==> src/rtl/serial_pkg.sv <==
// serial_pkg: shared frame states and default frame geometry for the serial frame sequencer.
package serial_pkg;
  typedef enum logic [2:0] {IDLE, START, DATA, STOP, HOLD, WAIT_IDLE} frame_state_t;
  localparam int WIDTH_DEF = 10;
  localparam int DIV_DEF = 4;
endpackage

==> src/rtl/bit_timer.sv <==
// bit_timer: DIV-cycle bit-period counter with clear, mid-bit and end-of-bit strobes.
module bit_timer #(
  parameter int DIV = 4
) (
  input  logic CLK,
  input  logic RSTn,
  input  logic clr,
  output logic mid,
  output logic last
);
  localparam int TW = $clog2(DIV);
  logic [TW-1:0] tick;
  always_ff @(posedge CLK or negedge RSTn)
    if (!RSTn) tick <= '0;
    else tick <= (clr || last) ? '0 : tick + 1'b1;
  assign mid = tick == TW'(DIV / 2 - 1);
  assign last = tick == TW'(DIV - 1);
endmodule

==> src/rtl/serial_frame_ctrl.sv <==
// serial_frame_ctrl: receives an idle-high serial frame and drives an external shift register
// one bit per pulse, then holds the word behind a valid/ack handshake.
module serial_frame_ctrl
  import serial_pkg::*;
#(
  parameter int WIDTH = WIDTH_DEF,
  parameter int DIV = DIV_DEF
) (
  input  logic CLK,
  input  logic RSTn,
  input  logic SER_IN,
  input  logic ACK,
  output logic SHIFT_EN,
  output logic SHIFT_DATA,
  output logic FRAME_VALID,
  output logic FRAME_ERR,
  output logic BUSY
);
  localparam int BW = $clog2(WIDTH + 1);
  frame_state_t state;
  logic [BW-1:0] bitcnt;
  logic s1, s, clr, mid, last;
  // the timer restarts at the start edge and again at mid-start, so data samples land mid-bit
  assign clr = state == IDLE || (state == START && mid);
  bit_timer #(.DIV(DIV)) u_timer (.CLK(CLK), .RSTn(RSTn), .clr(clr), .mid(mid), .last(last));
  always_ff @(posedge CLK or negedge RSTn)
    if (!RSTn) begin
      s1 <= 1'b1;
      s <= 1'b1;
      state <= IDLE;
      bitcnt <= '0;
      SHIFT_EN <= 1'b0;
      SHIFT_DATA <= 1'b0;
      FRAME_VALID <= 1'b0;
      FRAME_ERR <= 1'b0;
      BUSY <= 1'b0;
    end else begin
      s1 <= SER_IN;
      s <= s1;
      SHIFT_EN <= 1'b0;
      SHIFT_DATA <= 1'b0;
      FRAME_ERR <= 1'b0;
      case (state)
        IDLE: if (!s) begin
          state <= START;
          BUSY <= 1'b1;
        end
        START: if (mid) begin
          state <= s ? IDLE : DATA;
          BUSY <= !s;
          bitcnt <= '0;
        end
        DATA: if (last) begin
          SHIFT_EN <= 1'b1;
          SHIFT_DATA <= s;
          bitcnt <= bitcnt + 1'b1;
          if (bitcnt == BW'(WIDTH - 1)) state <= STOP;
        end
        STOP: if (last) begin
          state <= s ? HOLD : WAIT_IDLE;
          FRAME_VALID <= s;
          FRAME_ERR <= !s;
        end
        HOLD: if (ACK) begin
          state <= IDLE;
          FRAME_VALID <= 1'b0;
          BUSY <= 1'b0;
        end
        WAIT_IDLE: if (s) begin
          state <= IDLE;
          BUSY <= 1'b0;
        end
        default: state <= IDLE;
      endcase
    end
endmodule

==> config.mk <==
export PLATFORM = ihp-sg13g2
export DESIGN_NAME = serial_frame_ctrl
export DESIGN_NICKNAME = d
export VERILOG_FILES = /design/src/rtl/serial_pkg.sv /design/src/rtl/bit_timer.sv /design/src/rtl/serial_frame_ctrl.sv
export SDC_FILE = /design/constraint.sdc
export NUM_CORES = 1
export LEC_CHECK = 0
export ABC_AREA = 1
export BUFFER_PORTS_ARGS = -buffer_cell sg13g2_buf_2
export CAP_MARGIN = 20
export CORE_AREA = 20 20 83 86
export CTS_BUF_LIST = sg13g2_buf_4
export DETAILED_ROUTE_END_ITERATION = 12
export DIE_AREA = 0 0 103 106
export GPL_ROUTABILITY_DRIVEN = 0
export PLACE_DENSITY = 0.56
export SLEW_MARGIN = 20
export SYNTH_ARGS = -nofsm -noshare
export SYNTH_HDL_FRONTEND = slang
export SYNTH_HIERARCHICAL = 1
export SYNTH_SLANG_ARGS = --single-unit
==> constraint.sdc <==
create_clock -name CLK -period 1.38 [get_ports CLK]
set_input_delay 0 -clock CLK [delete_from_list [all_inputs] [get_ports CLK]]
set_output_delay 0 -clock CLK [all_outputs]
set_load 0.02 [all_outputs]
---- After elaboration in Yosys (flattened, before gate mapping) ----
Index checks and enable logic that the tools add are counted.
storage, ports and cells
  logic and storage cells ................. 66
  register bits ........................... 16
  output and inout port bits .............. 5
  input bits .............................. 4
operators by class
  eq/ne operators ......................... 15
  add/sub/neg operators ................... 2
  multiplexer cells ....................... 27
  reductions and logical operators ........ 12
operators with widths
  kind                                                              number
  3-bit two-way mux                                                 7
  3-bit one-hot mux with 6 select lines                             1
  1-bit two-way mux                                                 12
  2-bit != test (second input constant)                             5
  4-bit two-way mux                                                 2
  4-bit one-hot mux with 2 select lines                             1
  7-bit AND reduction                                               1
  3-bit by 2-bit == test with 1-bit output (second input constant)  2
  3-bit == test (second input constant)                             2
  3-bit AND reduction                                               2
  5-bit AND reduction                                               1
  4-bit by 1-bit adder with 4-bit output (second input constant)    1
  4-bit == test (second input constant)                             1
  2-bit two-way mux                                                 2
  2-bit by 1-bit != test with 1-bit output (second input constant)  2
  1-bit one-hot mux with 4 select lines                             1
  2-bit nonzero test                                                2
  4-bit nonzero test                                                1
  3-bit by 1-bit == test with 1-bit output (second input constant)  1
  3-bit logical NOT                                                 1
  2-bit by 1-bit adder with 2-bit output (second input constant)    1
  2-bit by 1-bit == test with 1-bit output (second input constant)  1
  2-bit == test (second input constant)                             1
  1-bit logical OR                                                  2
  other kinds (3)                                                   3

---- Logic depth before layout (Yosys ltp) ----
Gate-level depths: netlist of run 1.
  depth after elaboration ................. 5
  mapped depth ............................ 9
  gate-level depth less buffers ........... 9

---- By module ----
Netlist of run 1, hierarchy kept.
modules (own cells, without submodules)
  module             cells an instance  seq. area each (µm²)  area an instance (µm²)  times used
  serial_frame_ctrl  90                 685.8                 1300.9                  1
  bit_timer          10                 98.0                  165.1                   1

---- Worst setup path after synthesis of run 1 ----
No wires, ideal clock.
  path type ............................... register to register
  start ................................... register u_timer.tick[0]
  end ..................................... register state[2]
  setup time .............................. 0.120 ns
  path slack .............................. 0.519 ns
  path buffers ............................ 0
  clock period less this slack ............ 0.861 ns
  cell stages (with the launch flop) ...... 10
  required time ........................... 1.260 ns
  data arrival time ....................... 0.742 ns
  cells stage by stage .................... dfrbpq_1 > nand2_2 > inv_1 > nand3_1 > nor2b_1 > nor2_1 > nor2_1 > nand2_2 > nand2_1 > nand2_1
between the ends
  cells in the longest elaborated chain, start to end .. 3
  elaborated cells between the ends (all ways) .. 6
  classes of those cells .................. eq/ne: 5; reduce/logical: 1
ends and longest elaborated chain
  element                                                    line                     text
  start, declared                                            bit_timer.sv:12          logic [TW-1:0] tick;
  start signal, assigned                                     bit_timer.sv:15          else tick <= (clr || last) ? '0 : tick + 1'b1;
  2-bit == test (*)                                          bit_timer.sv:17          assign last = tick == TW'(DIV - 1);
  net last                                                   serial_frame_ctrl.sv:22  logic s1, s, clr, mid, last;
  2-bit by 1-bit != test with 1-bit output (no source line)  -
  7-bit AND reduction (no source line) (*)                   -
  end signal, assigned                                       serial_frame_ctrl.sv:49  state <= s ? IDLE : DATA;
  end signal, assigned                                       serial_frame_ctrl.sv:60  state <= s ? HOLD : WAIT_IDLE;
  end, declared                                              serial_frame_ctrl.sv:20  frame_state_t state;
The timed path passes the listed nets; every way through them passes the cells marked *.
A chain may end at the register's enable or synchronous reset.

---- Worst setup path in the final report of run 1 ----
Ends and elaborated chain as after synthesis.

==> impl_metrics.tcl, run 1 <==
set metrics [dict create \
    worstSetupPathType "flip-flop to flip-flop" \
    worst_pin_slew_ps 226.6 \
    grt_setup_unrepaired "no" \
    die-area_um2 10920 \
    crit_path_start "u_timer/tick[0]$_DFF_PN0_" \
    ctsLongestPathBuffers 2 \
    layout.nets 122 \
    drt.antenna.violating_nets 0 \
    viasPerCell 5.474 \
    antennaDiodeCount 0 \
    ctsHtreeMaxLevel 2 \
    floorplan.die.height_um 106 \
    netSwitchingFraction_pct 28.10 \
    cts-root-buf "sg13g2_buf_4" \
    worst_reg2reg_path_startpoint "u_timer/tick[0]$_DFF_PN0_" \
    worst_ep_arrival_time_ps 1050 \
    synth.net_count 104 \
    wl_per_cell_um 18.19 \
    io_pins 9 \
    grt_max_degree 9 \
    clock_latency_ps 180 \
    post-route-period-util_pct 71.27 \
    max_cap_viol_count 0 \
    fin_hold_ws_ps 163.4 \
    std_cell_rows 16 \
    worst_case_reg_to_reg_path_depth 9 \
    gr_ovfl_total 0 \
    pwr-share-comb_pct 28.9 \
    final.setup_skew_ps 0.9019 \
    synth_area_leader_cell "sg13g2_dfrbpq_1" \
    seq_area_frac_synth_pct 53.47 \
    p_seq_share_pct 56.0 \
    grt_pass1_wl_um 3600 \
    antenna_found_initial 0 \
    timing.critical_path.to "state[2]$_DFFE_PN0P_" \
    end_kind "flip-flop" \
    floorplan.tapcells 0 \
    detailedRoute.firstIterationViolations 36 \
    syn_area_um2 1466 \
    slew-limit-headroom_pct 90.96 \
    die_w_um 103 \
    mean_area_per_synthesized_cell_um2 14.66 \
    clock_power_share_pct 15.1 \
    postCtsSetupBuffers 0 \
    clk_pin_slew_worst_paths_ps 30 \
    clock.fmax_mhz 1017 \
    initial_utilization_pct 38.85 \
    p_leak_nw 139.5 \
    cts_resized 0 \
    synth_cells 100 \
    drt_first_pass_iters 4 \
    port-buffer-count 8 \
    drive_gt1_share_pct 23.28 \
    period_minus_slack_ps 983.6 \
    cts_stage_hold_buffer_count 1 \
    dpl.hpwl_um 1653 \
    critical_path.startpoint_type "flip-flop" \
    cellPowerDensity_nw_per_um2 936.6 \
    timing.final.hold_violations 0 \
    synth_largest_type_area_fraction_pct 53.47 \
    cell_internal_power_mw 1.106 \
    status "finished, final reports clean" \
    drv_fanout 0 \
    setup.reg_to_reg.worst_slack_ps 400 \
    layout-area-overhead-vs-synth_pct 12.00 \
    cts_num_sinks 16 \
    tritoncts "built" \
    totalNegativeSetupSlack_ps 0 \
    numCtsBuffers 5 \
    globalRouteTotalUtil_pct 3.169 \
    vias 635 \
    grt_pass1_vias 634 \
    mostFrequentLayoutCells "sg13g2_nand2_1, sg13g2_dfrbpq_1, sg13g2_inv_1" \
    total_switching_power_uw 432.2 \
    post_synth_main_area_contributors "sg13g2_dfrbpq_1, sg13g2_nand2_1, sg13g2_nand3_1" \
    finalWirelength_um 2110 \
    cp_data_required_time_ps 1450 \
    timing.final.max_slew_violations 0 \
    synth.distinct_cells 16 \
    r2r-end "state[2]$_DFFE_PN0P_" \
    ir_worst_vdd_uv 4661 \
    core_region_area_um2 3774 \
    remaining_drc_errors 0 \
    final_common_cell "sg13g2_nand2_1" \
    synth-warning-count 4 \
    ys_seq_elements 16 \
    min-delay-path-class "primary input to flip-flop" \
    finalSetupViolCount 0 \
    worstPathMaxFanout 4 \
]
==> stage by stage <==
step,cells,instance area (um^2),setup slack [ps],util [%],total power [mW]
after global placement,110,1553,380.9,41.15,1.308
after global routing,116,1642,250.9,43.51,1.640
final,116,1642,396.4,43.51,1.538
after floorplan,100,1466,518.6,-,1.203
after CTS,116,1642,384.1,43.51,1.547
after detailed placement,110,1553,398.5,41.15,1.311
==> registers in the layout, indices dropped and copies added (netlist names) <==
signal and cells:
s1 1, FRAME_VALID 1, u_timer/tick 2, s 1, BUSY 1, FRAME_ERR 1
bitcnt 4, state 3, SHIFT_EN 1, SHIFT_DATA 1
==> synth_stat cells <==
cell type,instances
sg13g2_xnor2_1,1
sg13g2_inv_2,3
sg13g2_and2_1,2
sg13g2_nand2_1,18
sg13g2_inv_1,14
sg13g2_nor2b_1,2
sg13g2_a21oi_1,4
sg13g2_dfrbpq_1,16
sg13g2_nor3_1,1
sg13g2_nor2_1,11
sg13g2_nor2_2,5
sg13g2_nand2b_2,1
sg13g2_nand2_2,5
sg13g2_nand2b_1,1
sg13g2_nand3_1,13
sg13g2_o21ai_1,3
==> worst min path at each step <==
stage / startpoint / to / depth (start not counted)
2_1_floorplan: SER_IN / s1$_DFF_PN1_ / 1
5_1_grt: s1$_DFF_PN1_ / s$_DFF_PN1_ / 0
3_5_place_dp: SER_IN / s1$_DFF_PN1_ / 2
4_1_cts: ACK / FRAME_VALID$_DFFE_PN0P_ / 6
6_report: ACK / FRAME_VALID$_DFFE_PN0P_ / 6
3_3_place_gp: SER_IN / s1$_DFF_PN1_ / 2
==> per-layer routing <==
metal   global-route usage, %  vias up  wire length (um)
Metal1                      -      357                 -
Metal2                  8.138      270              1060
Metal3                  5.003        8              1008
Metal4                      0        0                41
Metal5                      0        -                 0
==> kinds of logic (layout without fill, tap and decap cells) <==
kind of cell              Yosys count  count (layout)  synth area share [%]
AOI/OAI and AO/OA                   7               7                 4.332
and+or+nand+nor                    59              59                 34.53
xor gates and xnor gates            1               1                0.9901
buffers and inverters              17              33                 6.683
DFF                                16              16                 53.47
==> final cells by class <==
class | count | area, um^2
Fill cell | 240 | 2132
Inverter | 17 | 97.98
Clock buffer | 5 | 72.58
Multi-Input combinational cell | 67 | 584.2
Sequential cell | 16 | 783.8
Timing Repair Buffer | 11 | 103.4
==> critical path, cell delays in order (launching register included) <==
cell and delay (ps):
sg13g2_dfrbpq_1 210, sg13g2_nand2_2 60, sg13g2_inv_1 100, sg13g2_nand3_1 100, sg13g2_nor2b_1 70, sg13g2_nor2_1 50
sg13g2_nor2_1 110, sg13g2_nand2_2 80, sg13g2_nand2_1 40, sg13g2_nand2_1 50
==> power groups by stage <==
stage | logic (mW) | registers (mW) | clock network, mW
final | 0.445 | 0.861 | 0.232
after global routing | 0.505 | 0.873 | 0.263
after CTS | 0.447 | 0.861 | 0.240
after detailed placement | 0.445 | 0.867 | 0
after global placement | 0.440 | 0.869 | 0
after floorplan | 0.334 | 0.869 | 0
Power figures use the tool's default switching activity.
==> inputs of run 2 (changes only) <==
Clock period 1.38 ns to 1.05 ns, I/O delays scaled along.
==> impl_metrics.tcl, run 2 (same netlist as run 1, synthesis figures left out) <==
set metrics [dict create \
    wl_per_cell_um 18.32 \
    multi_input_combinational_cell_area_um2 587.9 \
    cts-root-buf "sg13g2_buf_4" \
    grt_setup_unrepaired "no" \
    post-route-util_pct 43.65 \
    status "finished, final reports clean" \
    worstPathMaxFanout 8 \
    port-buffer-count 8 \
    totalNegativeSetupSlack_ps 0 \
    min-delay-path-class "primary input to flip-flop" \
    drv_fanout 0 \
    p_leak_nw 140.5 \
    worst_case_reg_to_reg_path_depth 9 \
    cts_num_sinks 16 \
    clock_latency_ps 180 \
    remaining_drc_errors 0 \
    initial_utilization_pct 38.85 \
    ctsLongestPathBuffers 2 \
    slew-limit-headroom_pct 90.96 \
    detailedRoute.firstIterationViolations 21 \
    placed_cells 110 \
    antenna_found_initial 0 \
    die_w_um 103 \
    layout.nets 122 \
    filler_cell_count 233 \
    cellPowerDensity_nw_per_um2 1231 \
    globalRouteTotalUtil_pct 3.160 \
    final-seq-area_um2 783.8 \
    floorplan.die.height_um 106 \
    worstSetupPathType "flip-flop to flip-flop" \
    viasPerCell 5.466 \
    preCtsSetupSlack_ps 64.00 \
    clock.fmax_mhz 1046 \
    dpl.hpwl_um 1651 \
    drt.antenna.violating_nets 0 \
    reg.largest.list "bitcnt: 4 flops, state: 3 flops, u_timer/tick: 2 flops" \
    timing.final.hold_violations 0 \
    die-area_um2 10920 \
    std_cell_rows 16 \
    vias 634 \
    layout_setup_ws_ps 94.35 \
    final.setup_skew_ps 1.868 \
    pwr-share-comb_pct 29.2 \
    p_seq_share_pct 55.8 \
    critical_path.startpoint_type "flip-flop" \
    finalSetupViolCount 0 \
    fin_hold_ws_ps 181.5 \
    numCtsBuffers 5 \
    core_region_area_um2 3774 \
    period_minus_slack_ps 955.6 \
    cell_internal_power_mw 1.456 \
    tritoncts "built" \
    cp_data_required_time_ps 1110 \
    clock_power_share_pct 14.9 \
    hold-path-cell-count 6 \
    layout.cells.non_filler 116 \
    total_switching_power_uw 572.0 \
    grt_pass1_wl_um 3607 \
    worst_ep_arrival_time_ps 1020 \
    mostFrequentLayoutCells "sg13g2_nand2_1, sg13g2_dfrbpq_1, sg13g2_inv_1, sg13g2_nand3_1, sg13g2_nor2_1" \
    timing.final.max_slew_violations 0 \
    netSwitchingFraction_pct 28.20 \
    largest_register_ffs 4 \
    floorplan.tapcells 0 \
    final_common_cell "sg13g2_nand2_1" \
    worst_pin_slew_ps 226.7 \
    end_kind "flip-flop" \
    finalWirelength_um 2125 \
    ctsHtreeMaxLevel 2 \
    antennaDiodeCount 0 \
    largest-register "bitcnt" \
    grt_max_degree 9 \
    drive_gt1_share_pct 25.00 \
    grt_pass1_vias 637 \
    gr_ovfl_total 0 \
    max_cap_viol_count 0 \
    drt_first_pass_iters 4 \
    ir_worst_vdd_uv 5076 \
    clk_pin_slew_worst_paths_ps 30 \
    post-route-period-util_pct 91.01 \
    layout-area-overhead-vs-synth_pct 12.38 \
    io_pins 9 \
]
-- run 2: cell type report --
class | instances | area share (%)
repair buffers | 11 | 6.278
flip-flops and latches | 16 | 47.58
inverters | 17 | 6.057
clock buffers | 5 | 4.405
multi-input cells | 67 | 35.68
-- run 2: final timing paths --
kind                       slack (ps)                         to                  from
max in group asynchronous         790         SHIFT_EN$_DFF_PN0_                  RSTn
hold / removal                    180    FRAME_VALID$_DFFE_PN0P_                   ACK
min in group asynchronous         230  u_timer/tick[0]$_DFF_PN0_                  RSTn
hold reg to reg                   190                s$_DFF_PN1_          s1$_DFF_PN1_
setup reg to reg                   90      bitcnt[1]$_DFFE_PN0P_  state[2]$_DFFE_PN0P_
setup / recovery                   90      bitcnt[1]$_DFFE_PN0P_  state[2]$_DFFE_PN0P_
-- run 2: stage by stage --
stage                     cell area, um^2  power (mW)
after global routing                 1647       2.153
after detailed placement             1553       1.721
final                                1647       2.029
after CTS                            1642       2.031
after global placement               1553       1.720
after floorplan                      1466       1.581
-- run 2: power groups by stage --
stage	registers (mW)	clock network, mW	logic, mW
after floorplan	1.14	0	0.439
after global placement	1.14	0	0.577
after detailed placement	1.14	0	0.580
after CTS	1.13	0.314	0.584
after global routing	1.15	0.341	0.664
final	1.13	0.303	0.593
-- run 2: worst max-delay path: stages, from the launching register on --
cell and delay (ps):
sg13g2_dfrbpq_1 240, sg13g2_nor2_2 100, sg13g2_inv_2 60, sg13g2_nor2_2 90, sg13g2_nand2_2 110, sg13g2_nand2_2 70
sg13g2_inv_2 30, sg13g2_nor2_2 50, sg13g2_nor2_1 50, sg13g2_nor2_2 40
-- run 2: per-layer routing --
metal	track usage, %	wire length, um	vias up
Metal5	0	0	-
Metal2	7.954	1086	273
Metal1	-	-	355
Metal3	5.102	1027	6
Metal4	0	11	0
-- run 2: what timing repair did --
item	4_1_cts	5_1_grt
setup endpoints to repair	0	3
hold buffers	1	0
gates resized for setup	0	2
setup buffers	0	0
endpoints found under the hold margin	1	0
==> inputs of run 3 (changes only) <==
Settings changed: BUFFER_PORTS_ARGS -buffer_cell sg13g2_buf_2 to -buffer_cell sg13g2_buf_1, MAX_ROUTING_LAYER set to Metal4.
==> impl_metrics.tcl, run 3 (same netlist as run 1, synthesis figures left out) <==
set metrics [dict create \
    critical_path.startpoint_type "flip-flop" \
    viasPerCell 5.638 \
    metal3WireLength_um 1049 \
    gr_ovfl_total 0 \
    worst_reg2reg_path_startpoint "state[2]$_DFFE_PN0P_" \
    worst_ep_arrival_time_ps 1020 \
    finalWirelength_um 2176 \
    antenna_found_initial 0 \
    port-buffer-count 8 \
    worstPathMaxFanout 8 \
    floorplan.die.height_um 106 \
    stdcell_area_um2 1633 \
    timing.final.hold_violations 0 \
    ctsHtreeMaxLevel 2 \
    die_w_um 103 \
    finalSetupViolCount 0 \
    io_pins 9 \
    preCtsSetupSlack_ps 54.57 \
    antennaDiodeCount 0 \
    cts_num_sinks 16 \
    grt_pass1_wl_um 3621 \
    floorplan.tapcells 0 \
    reg.largest.list "bitcnt: 4 flops, state: 3 flops, u_timer/tick: 2 flops" \
    grt_pass1_vias 650 \
    hold_end "FRAME_VALID$_DFFE_PN0P_" \
    layout_setup_ws_ps 98.53 \
    layout.cells.non_filler 116 \
    drive_gt1_share_pct 18.10 \
    initial_utilization_pct 38.85 \
    detailedRoute.firstIterationViolations 41 \
    wl_metal4_um 45 \
    end_kind "flip-flop" \
    worst_case_reg_to_reg_path_depth 8 \
    core_region_area_um2 3774 \
    fin_total_pwr_mw 2.026 \
    filler_cell_count 231 \
    largest-register "bitcnt" \
    final_common_cell "sg13g2_nand2_1" \
    grt_setup_unrepaired "no" \
    grt_max_degree 9 \
    p_leak_nw 141.0 \
    cellPowerDensity_nw_per_um2 1240 \
    vias 654 \
    clock.fmax_mhz 1051 \
    worst_pin_slew_ps 242.2 \
    ctsLongestPathBuffers 2 \
    clk_pin_slew_worst_paths_ps 40 \
    post_dp_area_um2 1539 \
    ir_worst_vdd_uv 8207 \
    remaining_drc_errors 0 \
    die-area_um2 10920 \
    numCtsBuffers 5 \
    post-route-util_pct 43.27 \
    drt.antenna.violating_nets 0 \
    layout.nets 122 \
    r2r-end "bitcnt[1]$_DFFE_PN0P_" \
    drv_fanout 0 \
    metal2_length_um 1082 \
    cp_data_required_time_ps 1120 \
    clock_latency_ps 180 \
    post-route-period-util_pct 90.62 \
    fin_hold_ws_ps 175.7 \
    max_cap_viol_count 0 \
    placed_cells 110 \
    std_cell_rows 16 \
    layout-area-overhead-vs-synth_pct 11.39 \
    holdCritStartpoint "ACK" \
    timing.final.max_slew_violations 0 \
    wl_per_cell_um 18.76 \
    dpl.hpwl_um 1657 \
    globalRouteTotalUtil_pct 4.494 \
    slew-limit-headroom_pct 90.34 \
    hold-path-cell-count 6 \
    worstSetupPathType "flip-flop to flip-flop" \
    drt_first_pass_iters 4 \
    postCtsSetupBuffers 0 \
    status "finished, final reports clean" \
    period_minus_slack_ps 951.5 \
    tritoncts "built" \
    totalNegativeSetupSlack_ps 0 \
    largest_register_ffs 4 \
    final.setup_skew_ps 3.126 \
    cts-root-buf "sg13g2_buf_4" \
    setup.reg_to_reg.worst_slack_ps 100 \
    mostFrequentLayoutCells "sg13g2_nand2_1, sg13g2_dfrbpq_1, sg13g2_inv_1, sg13g2_nand3_1" \
    min-delay-path-class "primary input to flip-flop" \
]
==> run 3: cell count changes in the layout (fill, tap and decap cells not counted) <==
cell / delta
sg13g2_buf_1: +8
sg13g2_buf_2: -8
==> run 3: worst max-delay path by stage <==
stage                                    from                    end  slack (ps)  cells past startpoint
detailed placement  u_timer/tick[0]$_DFF_PN0_   state[2]$_DFFE_PN0P_          50                      9
finish                   state[2]$_DFFE_PN0P_  bitcnt[1]$_DFFE_PN0P_         100                      8
CTS                 u_timer/tick[0]$_DFF_PN0_   state[2]$_DFFE_PN0P_          30                      9
floorplan           u_timer/tick[0]$_DFF_PN0_   state[2]$_DFFE_PN0P_         190                      9
global placement    u_timer/tick[0]$_DFF_PN0_   state[2]$_DFFE_PN0P_          50                      9
global route             state[2]$_DFFE_PN0P_   state[2]$_DFFE_PN0P_          20                      9
==> run 3: power by group <==
group / switching (mW) / internal (mW)
Clock: 0.134 / 0.174
Sequential: 0.0835 / 1.05
Combinational: 0.360 / 0.226
==> run 3: layer usage <==
| layer | vias to the layer above | part of all wire [%] | track usage [%] |
|---|---|---|---|
| Metal5 | - | 0 | - |
| Metal4 | 0 | 2.1 | 0.09195 |
| Metal3 | 5 | 48 | 5.234 |
| Metal2 | 290 | 50 | 7.862 |
| Metal1 | 359 | - | - |
==> run 3: what timing repair did <==
action | in CTS | in global routing
endpoints found under the setup margin | 0 | 3
hold endpoints to repair | 1 | 0
hold buffers | 1 | 0
resized for setup | 0 | 2
==> run 3: area by class of cell <==
class | count | area (um^2) | area share, %
Clock buffer | 5 | 72.58 | 4.444
Inverter | 17 | 99.79 | 6.111
Multi-Input combinational cell | 67 | 587.9 | 36.00
Sequential cell | 16 | 783.8 | 48.00
Timing Repair Buffer | 11 | 88.91 | 5.444
==> run 3: worst max-delay path: stages, from the launching register on <==
cell and delay, ps:
sg13g2_dfrbpq_1 240, sg13g2_nor2_2 100, sg13g2_inv_2 60, sg13g2_nor2_2 80, sg13g2_nand2_2 100, sg13g2_nand2_2 80, sg13g2_nand2b_1 80, sg13g2_nand2_1 60
sg13g2_nor2_2 40
